==> config.mk <==
export PLATFORM = ihp-sg13g2
export DESIGN_NAME = bnn_xnor_acc_pe_flat
export DESIGN_NICKNAME = d
export VERILOG_FILES = /design/src/rtl/bnn_xnor_acc_pe_if.sv /design/src/rtl/bnn_xnor_acc_pe.sv /design/src/flat_wrapper.sv
export SDC_FILE = /design/constraint.sdc
export NUM_CORES = 1
export LEC_CHECK = 0
export BUFFER_PORTS_ARGS = -buffer_cell sg13g2_buf_2
export CELL_PAD_IN_SITES_DETAIL_PLACEMENT = 2
export CELL_PAD_IN_SITES_GLOBAL_PLACEMENT = 2
export CORE_ASPECT_RATIO = 0.8
export CORE_MARGIN = 35
export CORE_UTILIZATION = 40
export CTS_CLUSTER_DIAMETER = 120
export DETAILED_ROUTE_END_ITERATION = 8
export PLACE_DENSITY = 0.91
export SETUP_SLACK_MARGIN = 0.1
export SLEW_MARGIN = 20
export SYNTH_ARGS = -nofsm -noshare
export SYNTH_HDL_FRONTEND = slang
export SYNTH_SLANG_ARGS = --single-unit
==> constraint.sdc <==
create_clock -name clk -period 3 [get_ports clk]
set_input_delay 0.45 -clock clk [delete_from_list [all_inputs] [get_ports clk]]
set_output_delay 0.45 -clock clk [all_outputs]
set_load 0.02 [all_outputs]
==> src/rtl/bnn_xnor_acc_pe_if.sv <==
// Stream, weight-load and forward signals of the XNOR-popcount PE.
// The master side drives windows and loads; the slave side is the PE itself.
interface bnn_xnor_acc_pe_if #(
    parameter int KERNEL_SIZE = 7,
    parameter int ACC_W       = 8,
    parameter int CH_AW       = 2
);
    logic                   w_load;
    logic [CH_AW-1:0]       w_addr;
    logic [KERNEL_SIZE-1:0] w_data;
    logic                   thr_load;
    logic [ACC_W-1:0]       thr_data;
    logic                   in_valid;
    logic                   in_ready;
    logic [KERNEL_SIZE-1:0] in_data;
    logic                   out_valid;
    logic                   out_ready;
    logic [ACC_W-1:0]       out_sum;
    logic                   out_bit;
    logic [KERNEL_SIZE-1:0] fwd_data;
    logic                   fwd_valid;

    modport master (
        output w_load, w_addr, w_data, thr_load, thr_data,
        output in_valid, in_data, out_ready,
        input  in_ready, out_valid, out_sum, out_bit, fwd_data, fwd_valid
    );

    modport slave (
        input  w_load, w_addr, w_data, thr_load, thr_data,
        input  in_valid, in_data, out_ready,
        output in_ready, out_valid, out_sum, out_bit, fwd_data, fwd_valid
    );
endinterface

==> src/rtl/bnn_xnor_acc_pe.sv <==
// Multi-channel binary XNOR-popcount PE: accumulates 2*popcount(xnor)-K over
// NUM_CH windows, emits signed sum plus thresholded bit, forwards accepted windows.
module bnn_xnor_acc_pe #(
    parameter int KERNEL_SIZE = 7,
    parameter int NUM_CH      = 4,
    parameter int ACC_W       = 8,
    parameter int CH_AW       = 2
) (
    input  logic               clk,
    input  logic               rst_n,
    bnn_xnor_acc_pe_if.slave   bus
);

    typedef enum logic {
        OUT_EMPTY,
        OUT_FULL
    } out_state_t;

    out_state_t state, state_nxt;

    logic [KERNEL_SIZE-1:0]  weight [NUM_CH];
    logic signed [ACC_W-1:0] thr;
    logic signed [ACC_W-1:0] acc;
    logic signed [ACC_W-1:0] term;
    logic signed [ACC_W-1:0] acc_sum;
    logic signed [ACC_W-1:0] out_sum_q;
    logic                    out_bit_q;
    logic [CH_AW-1:0]        ch_cnt;
    logic [KERNEL_SIZE-1:0]  cur_w;
    logic [KERNEL_SIZE-1:0]  xnor_v;
    logic [ACC_W-1:0]        pop;
    logic [KERNEL_SIZE-1:0]  fwd_data_q;
    logic                    fwd_valid_q;
    logic                    accept;
    logic                    xfer;
    logic                    last_ch;
    logic                    complete;

    assign bus.in_ready = (state == OUT_EMPTY) || bus.out_ready;
    assign accept       = bus.in_valid && bus.in_ready;
    assign xfer         = (state == OUT_FULL) && bus.out_ready;
    assign last_ch      = (ch_cnt == CH_AW'(NUM_CH - 1));
    assign complete     = accept && last_ch;

    // Weight read through a compare-mux so non-power-of-two banks never index past the end.
    always_comb begin
        cur_w = '0;
        for (int unsigned c = 0; c < NUM_CH; c++) begin
            if (ch_cnt == CH_AW'(c)) begin
                cur_w = weight[c];
            end
        end
    end

    always_comb begin
        xnor_v = ~(bus.in_data ^ cur_w);
        pop    = '0;
        for (int unsigned i = 0; i < KERNEL_SIZE; i++) begin
            pop = pop + ACC_W'(xnor_v[i]);
        end
    end

    assign term    = $signed((pop << 1) - ACC_W'(KERNEL_SIZE));
    assign acc_sum = acc + term;

    always_ff @(posedge clk or negedge rst_n) begin
        if (!rst_n) begin
            for (int unsigned c = 0; c < NUM_CH; c++) begin
                weight[c] <= '0;
            end
            thr <= '0;
        end else begin
            for (int unsigned c = 0; c < NUM_CH; c++) begin
                if (bus.w_load && (bus.w_addr == CH_AW'(c))) begin
                    weight[c] <= bus.w_data;
                end
            end
            if (bus.thr_load) begin
                thr <= $signed(bus.thr_data);
            end
        end
    end

    always_ff @(posedge clk or negedge rst_n) begin
        if (!rst_n) begin
            state <= OUT_EMPTY;
        end else begin
            state <= state_nxt;
        end
    end

    // A completion coinciding with a transfer keeps the output full (no bubble).
    always_comb begin
        state_nxt = state;
        case (state)
            OUT_EMPTY: if (complete) state_nxt = OUT_FULL;
            OUT_FULL:  if (xfer && !complete) state_nxt = OUT_EMPTY;
            default:   state_nxt = OUT_EMPTY;
        endcase
    end

    always_ff @(posedge clk or negedge rst_n) begin
        if (!rst_n) begin
            acc       <= '0;
            ch_cnt    <= '0;
            out_sum_q <= '0;
            out_bit_q <= 1'b0;
        end else if (accept) begin
            if (last_ch) begin
                out_sum_q <= acc_sum;
                out_bit_q <= (acc_sum >= thr);
                acc       <= '0;
                ch_cnt    <= '0;
            end else begin
                acc    <= acc_sum;
                ch_cnt <= ch_cnt + CH_AW'(1);
            end
        end
    end

    always_ff @(posedge clk or negedge rst_n) begin
        if (!rst_n) begin
            fwd_data_q  <= '0;
            fwd_valid_q <= 1'b0;
        end else begin
            fwd_valid_q <= accept;
            if (accept) begin
                fwd_data_q <= bus.in_data;
            end
        end
    end

    assign bus.out_valid = (state == OUT_FULL);
    assign bus.out_sum   = out_sum_q;
    assign bus.out_bit   = out_bit_q;
    assign bus.fwd_data  = fwd_data_q;
    assign bus.fwd_valid = fwd_valid_q;

endmodule

==> src/flat_wrapper.sv <==
// flat-port wrapper written by rule: the top's interface ports become plain ports
module bnn_xnor_acc_pe_flat 
#(
    parameter int KERNEL_SIZE = 7,
    parameter int NUM_CH      = 4,
    parameter int ACC_W       = 8,
    parameter int CH_AW       = 2
)
  (clk, rst_n, bus_w_load, bus_w_addr, bus_w_data, bus_thr_load, bus_thr_data, bus_in_valid, bus_in_data, bus_out_ready, bus_in_ready, bus_out_valid, bus_out_sum, bus_out_bit, bus_fwd_data, bus_fwd_valid);
  bnn_xnor_acc_pe_if #(.KERNEL_SIZE(KERNEL_SIZE), .ACC_W(ACC_W), .CH_AW(CH_AW)) bus_i ();
  input  logic clk;
  input  logic rst_n;
  input wire logic [$bits(bus_i.w_load)-1:0] bus_w_load;
  input wire logic [$bits(bus_i.w_addr)-1:0] bus_w_addr;
  input wire logic [$bits(bus_i.w_data)-1:0] bus_w_data;
  input wire logic [$bits(bus_i.thr_load)-1:0] bus_thr_load;
  input wire logic [$bits(bus_i.thr_data)-1:0] bus_thr_data;
  input wire logic [$bits(bus_i.in_valid)-1:0] bus_in_valid;
  input wire logic [$bits(bus_i.in_data)-1:0] bus_in_data;
  input wire logic [$bits(bus_i.out_ready)-1:0] bus_out_ready;
  output wire logic [$bits(bus_i.in_ready)-1:0] bus_in_ready;
  output wire logic [$bits(bus_i.out_valid)-1:0] bus_out_valid;
  output wire logic [$bits(bus_i.out_sum)-1:0] bus_out_sum;
  output wire logic [$bits(bus_i.out_bit)-1:0] bus_out_bit;
  output wire logic [$bits(bus_i.fwd_data)-1:0] bus_fwd_data;
  output wire logic [$bits(bus_i.fwd_valid)-1:0] bus_fwd_valid;
  assign bus_i.w_load = bus_w_load;
  assign bus_i.w_addr = bus_w_addr;
  assign bus_i.w_data = bus_w_data;
  assign bus_i.thr_load = bus_thr_load;
  assign bus_i.thr_data = bus_thr_data;
  assign bus_i.in_valid = bus_in_valid;
  assign bus_i.in_data = bus_in_data;
  assign bus_i.out_ready = bus_out_ready;
  assign bus_in_ready = bus_i.in_ready;
  assign bus_out_valid = bus_i.out_valid;
  assign bus_out_sum = bus_i.out_sum;
  assign bus_out_bit = bus_i.out_bit;
  assign bus_fwd_data = bus_i.fwd_data;
  assign bus_fwd_valid = bus_i.fwd_valid;
  bnn_xnor_acc_pe #(.KERNEL_SIZE(KERNEL_SIZE), .NUM_CH(NUM_CH), .ACC_W(ACC_W), .CH_AW(CH_AW)) u_core (.clk(clk), .rst_n(rst_n), .bus(bus_i));
endmodule
======== Word-level counts from Yosys, hierarchy flattened ========
Index checks and enable logic that the tools add are counted.
operators by class
  $add $sub $neg .......................... 9
  order comparisons ....................... 1
  equal/unequal tests ..................... 6
  muxes and demuxes ....................... 9
  bitwise logic cells ..................... 3
  reduce and logical (&&, ||, !) cells .... 13
operators by type and width
  kind                                                                    number
  7-bit by 1-bit adder with 7-bit output                                  5
  7-bit 2-to-1 mux                                                        4
  8-bit adder                                                             1
  2-bit equality test (second input constant)                             4
  8-bit >= comparator                                                     1
  1-bit logical AND                                                       8
  8-bit 2-to-1 mux                                                        1
  8-bit by 3-bit subtractor with 8-bit output (second input constant)     1
  7-bit inverter                                                          1
  7-bit bitwise XOR                                                       1
  2-bit by 1-bit equality test with 1-bit output (second input constant)  2
  2-bit zero test                                                         2
  1-bit by 1-bit adder with 2-bit output                                  1
  2-bit by 1-bit adder with 2-bit output (second input constant)          1
  1-bit 2-to-1 mux                                                        2
  2-bit 2-to-1 mux                                                        1
  1-bit case mux with 2 select lines                                      1
  2-bit AND reduction                                                     1
  1-bit zero test                                                         1
  1-bit logical OR                                                        1
  1-bit inverter                                                          1
storage, ports and cells
  register bits ........................... 64

======== Logic depth before layout (Yosys ltp) ========
Gate-level depths: netlist (run 1).
  depth in word-level cells ............... 16
  mapped depth ............................ 19

======== Worst setup path after synthesis (run 1) ========
Ideal clock, no wire load.
  path type ............................... register to register
  from .................................... reg u_core.ch_cnt[1]
  to ...................................... reg u_core.out_bit_q, in the netlist u_core.bus.out_bit
  library setup time ...................... 0.118 ns
  arrival time ............................ 2.349 ns
  path slack .............................. 0.533 ns
  cell stages (with the launch flop) ...... 18
  path buffers ............................ 2
  cell sequence ........................... dfrbpq_1 buf_16 mux4_1 xnor2_1 buf_8 xnor2_1 xnor2_1 xnor2_1 xnor2_1 xor2_1 mux2_2 a21oi_1 a21oi_2 a22oi_1 nor4_1 nor4_1 o21ai_1 nand2_1
between the ends
  longest elaborated chain between the ends .. 16
  elaborated cells on any way between the ends .. 20
  those cells by class .................... add/sub: 8; order compare: 1; eq/ne: 3; mux: 4; bitwise: 2; reduce/logical: 2
RTL lines
  what                                                  line                    source
  start, declared                                       bnn_xnor_acc_pe.sv:28   logic [CH_AW-1:0] ch_cnt;
  start signal, assigned                                bnn_xnor_acc_pe.sv:116  ch_cnt <= ch_cnt + CH_AW'(1);
  2-bit zero test                                       bnn_xnor_acc_pe.sv:49   if (ch_cnt == CH_AW'(c)) begin
  7-bit 2-to-1 mux (4 in series)                        bnn_xnor_acc_pe.sv:49
  7-bit bitwise XOR                                     bnn_xnor_acc_pe.sv:56   xnor_v = ~(bus.in_data ^ cur_w);
  7-bit inverter                                        bnn_xnor_acc_pe.sv:56
  1-bit by 1-bit adder with 2-bit output                bnn_xnor_acc_pe.sv:59   pop = pop + ACC_W'(xnor_v[i]);
  7-bit by 1-bit adder with 7-bit output (5 in series)  bnn_xnor_acc_pe.sv:59
  8-bit by 3-bit subtractor with 8-bit output           bnn_xnor_acc_pe.sv:63   assign term = $signed((pop << 1) - ACC_W'(KERNEL_SIZE));
  8-bit adder                                           bnn_xnor_acc_pe.sv:64   assign acc_sum = acc + term;
  8-bit >= comparator                                   bnn_xnor_acc_pe.sv:111  out_bit_q <= (acc_sum >= thr);
  end signal, assigned                                  bnn_xnor_acc_pe.sv:111
  end, declared                                         bnn_xnor_acc_pe.sv:27   logic out_bit_q;
Several ways; a longest one is shown, not always the timed one.
A chain may end at the register's enable or synchronous reset.

======== Final worst setup path (run 1) ========
  from .................................... reg u_core.ch_cnt[0]
  to ...................................... reg u_core.out_bit_q, in the netlist u_core.bus.out_bit
Same word-level chain as after synthesis.

==> impl_metrics.tcl, run 1 <==
set metrics [dict create \
    max-clock-path-buffers 2 \
    syn2layout_area_growth_pct 30.8 \
    hold_path.class "register to register" \
    placed_cells 469 \
    ctsHoldBuffers 0 \
    setup_violations 4 \
    start_kind "register" \
    h-tree-depth 4 \
    path_clk_slew_ns 0.03 \
    skew_ns 0.0161 \
    stdcell_count 575 \
    root_buffer "buf_8" \
    viasPerCell 7.97 \
    syn_area_um2 7120 \
    tapcell.inserted 0 \
    drcViolationCount 0 \
    fp-row-count 30 \
    syn_area_per_cell_um2 17.7 \
    run_status "complete, but fails checks" \
    rsz0062_at_grt "yes" \
    core_um2 16900 \
    design_area_um2 9320 \
    wl_per_cell_um 51.3 \
    grt_pass1_vias 4281 \
    critical_path_arrival_ns 3.51 \
    seq_area_frac_synth 0.440 \
    holdCritStartpoint "u_core.bus.out_sum[4]$_DFFE_PN0P_" \
    netlist_instances 402 \
    syn_nets 432 \
    synth_cell_types 35 \
    clock_latency_ns 0.30 \
    drv_fanout 1 \
    period_needed_ns 3.33 \
    n_antenna_cell 0 \
    grt_max_degree 17 \
    drtIter0Drc 435 \
    worstSetupPathType "register to register" \
    die_h_um 189 \
    slew_violations 0 \
    antenna_found_initial 0 \
    period_share 1.11 \
    hold_ws_ns 0.300 \
    layout.nets 607 \
    start_util 0.422 \
    timing.rr.start "u_core.ch_cnt[0]$_DFFE_PN0P_" \
    die_area_um2 41500 \
    max_cap_viol_count 0 \
    synthFlopType "dfrbpq_1" \
    cts_made_buffers 17 \
    critPathMaxFanout 5 \
    fmax_mhz 300 \
    slew_headroom 0.634 \
    hold_viol 0 \
    cts_sinks 64 \
    dieWidth_um 219 \
    tightest_slew_ns 0.918 \
    required_ns 3.18 \
    violations "fanout limit, setup timing" \
    dp_hpwl_um 13300 \
    num_io_pins 49 \
    io_buffers 48 \
    cts_tree "built" \
    dr_total_vias 4582 \
    grt_overflow 0 \
    end_kind "register" \
    grt_pass1_wl_um 36700 \
    final_layout_size_suffix_gt1_frac 0.242 \
    antenna_left 0 \
    dpl_cell_area_um2 7620 \
    track_usage 0.0800 \
    synth.yosys.warnings 1 \
    cp-startpoint "u_core.ch_cnt[0]$_DFFE_PN0P_" \
    routed_wl_um 29500 \
    setup_slack_ns -0.330 \
    routabilityCongestion 0.504 \
    synth-seq-cells 64 \
    drt_first_pass_iters 4 \
]
[registers in the layout, indices dropped and copies added (netlist names), 2 cells and up]
register             flops
u_core.ch_cnt            2
u_core.acc               8
u_core.thr               8
u_core.bus.fwd_data      7
u_core.weight           28
u_core.bus.out_sum       8
[critical path: stages, from the launching register on]
cell	delay, ns
dfrbpq_2	0.23
buf_2	0.11
mux4_1	0.27
xnor2_1	0.14
buf_2	0.13
buf_2	0.11
nor2_1	0.06
a221oi_1	0.23
and4_2	0.28
buf_2	0.11
a22oi_1	0.06
nand3_1	0.10
buf_1	0.10
buf_1	0.08
a21oi_2	0.08
a221oi_1	0.19
buf_2	0.13
buf_1	0.09
xnor2_1	0.15
buf_2	0.14
nor3_1	0.05
nor4_2	0.17
o21ai_1	0.13
nand2_1	0.08
[cells in the final DEF, fill, tap and decap left out, types with 10 or more instances in the layout]
cell and n:
mux2_1 45, nor2_1 21, nor3_1 13, a221oi_1 10
buf_16 16, inv_1 12, dfrbpq_1 62, buf_1 95
xor2_1 11, nand2_1 35, a21oi_1 11, o21ai_1 27
buf_2 81, xnor2_1 21
[worst paths after layout]
kind	endpoint	slack [ns]	depth (start not counted)
worst max register to register	u_core.bus.out_bit$_DFFE_PN0P_	-0.33	23
max in group asynchronous	u_core.weight[20]$_DFFE_PN0P_	1.74	4
worst max-delay path	u_core.bus.out_bit$_DFFE_PN0P_	-0.33	23
min in group asynchronous	u_core.thr[0]$_DFFE_PN0P_	0.42	1
worst min-delay path	u_core.bus.out_sum[4]$_DFFE_PN0P_	0.30	2
worst min register to register	u_core.bus.out_sum[4]$_DFFE_PN0P_	0.30	2
[metal layers]
| layer | global-route usage | routed length [µm] |
|---|---|---|
| Metal2 | 0.214 | 15100 |
| Metal3 | 0.110 | 11100 |
| Metal4 | 0.00792 | 3240 |
| Metal5 | 0 | 35 |
[logic make-up after synthesis]
family	Yosys count	share of synthesized area
buffers and inverters	40	0.0497
xor gates and xnor gates	32	0.0652
DFF	64	0.440
and+or+nand+nor	140	0.179
AOI/OAI and AO/OA	72	0.108
muxes	54	0.158
[timing repair]
item	in CTS	in global routing
endpoints found under the setup margin	8	9
gates resized for setup	16	33
pin swaps	21	41
endpoints found under the hold margin	0	0
setup buffers	44	45
[synth_stat cells, types with 5 or more instances]
cell type  number  area share
dfrbpq_1       64        0.44
nand3_1         9       0.011
buf_2           8       0.010
xor2_1         11       0.022
nand2_1        36       0.037
xnor2_1        21       0.043
nor4_1         10       0.015
nand4_1         6      0.0092
mux2_1         45        0.11
inv_1          12      0.0092
nor2_1         24       0.024
or3_1           6       0.011
buf_1          17       0.017
a221oi_1       10       0.020
a22oi_1         9       0.014
a21o_1          9       0.016
a21oi_1        14       0.018
nor3_1         16       0.020
nand2b_1        5      0.0064
and2_1         10       0.013
o21ai_1        27       0.034
mux4_1          7       0.037
[stage by stage]
step | util | setup slack, ns | setup TNS, ns
4_1_cts | 0.523 | 0.107 | 0
6_report | 0.552 | -0.330 | -0.724
3_5_place_dp | 0.452 | -0.148 | -0.148
2_1_floorplan | - | 0.533 | 0
5_1_grt | 0.552 | -0.428 | -1.32
3_3_place_gp | 0.452 | -0.0415 | -0.0415
[layout make-up]
type                    instances  area [µm²]
clock buffers                  17         749
fillers                       984        7550
flip-flops and latches         64        3140
multi-input cells             298        3780
repair buffers                184        1590
inverters                      12        65.3
Power of run 1 is left out: the tool's default activity adds up to more than one toggle a clock period on the data nets, which glitch-free logic cannot reach.
==> inputs of run 2 (changes only) <==
Settings changed: ABC_AREA set to 1, CORE_UTILIZATION 40 to 37, CTS_CLUSTER_SIZE set to 7.
==> run 2 against run 1 <==
The run still ends with fanout limit, setup timing unresolved; die area down 3.1%; hold slack worse by 0.015 ns; critical path type unchanged; global-route usage down 2.3 points; critical path depth up 2; sequential share of layout area up 6.5 points.
==> impl_metrics.tcl, run 2 <==
set metrics [dict create \
    die_h_um 186 \
    timing.rr.start "u_core.ch_cnt[0]$_DFFE_PN0P_" \
    dieWidth_um 216 \
    grt_max_degree 17 \
    ys_top_cells_by_count "nand2_1 (110), dfrbpq_1 (64), inv_1 (52)" \
    fin_setup_tns_ns -0.438 \
    reg2reg_depth 25 \
    synth_largest_type_area_fraction 0.500 \
    cts_sinks 64 \
    violations "fanout limit, setup timing" \
    fp-row-count 30 \
    final_core_utilization 0.474 \
    layout.nets 568 \
    io_buffers 48 \
    yosysTopAreaCell "dfrbpq_1" \
    fmax_mhz 316 \
    yosysMostFrequentCell "nand2_1" \
    num_io_pins 49 \
    hold_viol 0 \
    cts_tree "built" \
    setup_slack_ns -0.168 \
    max_cap_viol_count 0 \
    drtIter0Drc 146 \
    dp_hpwl_um 11900 \
    path_clk_slew_ns 0.03 \
    clock_latency_ns 0.29 \
    core_um2 16500 \
    slew_headroom 0.870 \
    max-clock-path-buffers 2 \
    die_area_um2 40200 \
    synthFlopType "dfrbpq_1" \
    slew_violations 0 \
    grt_overflow 0 \
    viasPerCell 6.57 \
    skew_ns 0.00541 \
    drv_fanout 1 \
    antenna_found_initial 0 \
    wl_per_cell_um 37.1 \
    synth.area.top_cells "dfrbpq_1 (50%), nand2_1 (13%), o21ai_1 (7.1%), nand3_1 (5.1%), inv_1 (4.5%)" \
    track_usage 0.0570 \
    syn_nets 460 \
    start_kind "register" \
    post-place-ws_ns 0.0889 \
    seq_area_frac_synth 0.500 \
    tapcell.inserted 0 \
    dr_total_vias 3519 \
    worstSetupPathType "register to register" \
    syn_area_per_cell_um2 14.6 \
    netlist_instances 430 \
    cts_made_buffers 17 \
    critPathMaxFanout 6 \
    syn2layout_area_growth_pct 24.6 \
    cp-startpoint "u_core.ch_cnt[0]$_DFFE_PN0P_" \
    syn_area_um2 6280 \
    antenna_left 0 \
    critical_path_arrival_ns 3.34 \
    ctsHoldBuffers 0 \
    regMostFlops "u_core.weight" \
    synth_cell_types 27 \
    crit_end "u_core.bus.out_bit$_DFFE_PN0P_" \
    placed_cells 489 \
    tightest_slew_ns 0.326 \
    mostFrequentLayoutCells "nand2_1 (98), dfrbpq_1 (62), inv_1 (49), o21ai_1 (49), buf_2 (49)" \
    setup_violations 3 \
    routed_wl_um 19900 \
    run_status "complete, but fails checks" \
    required_ns 3.17 \
    h-tree-depth 4 \
    grt_pass1_wl_um 25600 \
    routabilityCongestion 0.504 \
    timing.rr.end "u_core.bus.out_bit$_DFFE_PN0P_" \
    final_layout_size_suffix_gt1_frac 0.235 \
    hold_path.class "register to register" \
    synth-seq-cells 64 \
    final_common_cell "nand2_1" \
    drcViolationCount 0 \
    n_antenna_cell 0 \
    period_needed_ns 3.17 \
    rsz0062_at_grt "yes" \
    grt_pass1_vias 3525 \
    end_kind "register" \
    start_util 0.381 \
    synth.yosys.warnings 1 \
    largest_register_ffs 28 \
    drt_first_pass_iters 4 \
    period_share 1.06 \
    root_buffer "buf_8" \
    stdcell_count 536 \
    regToRegSetupSlack_ns -0.17 \
]
## run 2: logic make-up after synthesis
kind of cell | count (synthesis) | share of synthesized area
simple gates | 206 | 0.272
compound gates | 75 | 0.115
buf+inv | 66 | 0.0671
flops | 64 | 0.500
xor+xnor | 15 | 0.0347
mux | 4 | 0.0116
## run 2: worst min path at each step
| stage | start | end | cells past startpoint |
|---|---|---|---|
| after global routing | bus_thr_data[2] | u_core.thr[2]$_DFFE_PN0P_ | 3 |
| after floorplan | u_core.weight[3]$_DFFE_PN0P_ | u_core.weight[3]$_DFFE_PN0P_ | 2 |
| after CTS | u_core.bus.fwd_data[1]$_DFFE_PN0P_ | u_core.bus.fwd_data[1]$_DFFE_PN0P_ | 2 |
| final | u_core.bus.fwd_data[1]$_DFFE_PN0P_ | u_core.bus.fwd_data[1]$_DFFE_PN0P_ | 2 |
| after detailed placement | u_core.bus.fwd_data[1]$_DFFE_PN0P_ | u_core.bus.fwd_data[1]$_DFFE_PN0P_ | 2 |
| after global placement | u_core.bus.fwd_data[2]$_DFFE_PN0P_ | u_core.bus.fwd_data[2]$_DFFE_PN0P_ | 2 |
## run 2: through the flow
stage          hold WS (ns)  instance area, µm²
2_1_floorplan         0.266                6280
3_3_place_gp          0.278                6760
3_5_place_dp          0.281                6760
4_1_cts               0.290                7550
5_1_grt               0.289                7820
6_report              0.285                7820
## run 2: what timing repair did
action	in CTS	in global routing
setup buffers	5	25
resized for setup	3	22
pin swaps	4	26
gates cloned	0	0
setup endpoints to repair	3	7
## run 2: area by class of cell
class / count / area, µm²
Clock buffer: 17 / 749
Fill cell: 1078 / 8670
Inverter: 56 / 321
Multi-Input combinational cell: 300 / 2780
Sequential cell: 64 / 3140
Timing Repair Buffer: 99 / 831
## run 2: per-layer routing
layer	share of wire	up-vias	global-route usage	routed length (µm)
Metal3	0.40	102	0.0874	7960
Metal2	0.56	1768	0.146	11100
Metal5	0	-	0	0
Metal4	0.042	0	0.000439	838
Metal1	-	1649	-	-
## run 2: critical path, cell delays in order, from the launching register on
cell and delay, ns:
dfrbpq_2 0.24, inv_4 0.06, nor2_2 0.14, nand2_2 0.09, o21ai_1 0.07, nor2_2 0.08
xnor2_1 0.14, nand3b_1 0.19, nand3_1 0.14, nand3_1 0.20, nand3_1 0.16, nand3_1 0.17
buf_1 0.11, nand2_2 0.04, nand3_1 0.20, nand3_1 0.15, a21oi_2 0.14, nor2b_2 0.17
nand2_2 0.10, nand2_2 0.05, nand2_2 0.07, nand2_2 0.07, nor2_2 0.05, a21oi_2 0.07
nand2_2 0.06, a21oi_2 0.06
Power of run 2 is left out for the same reason.
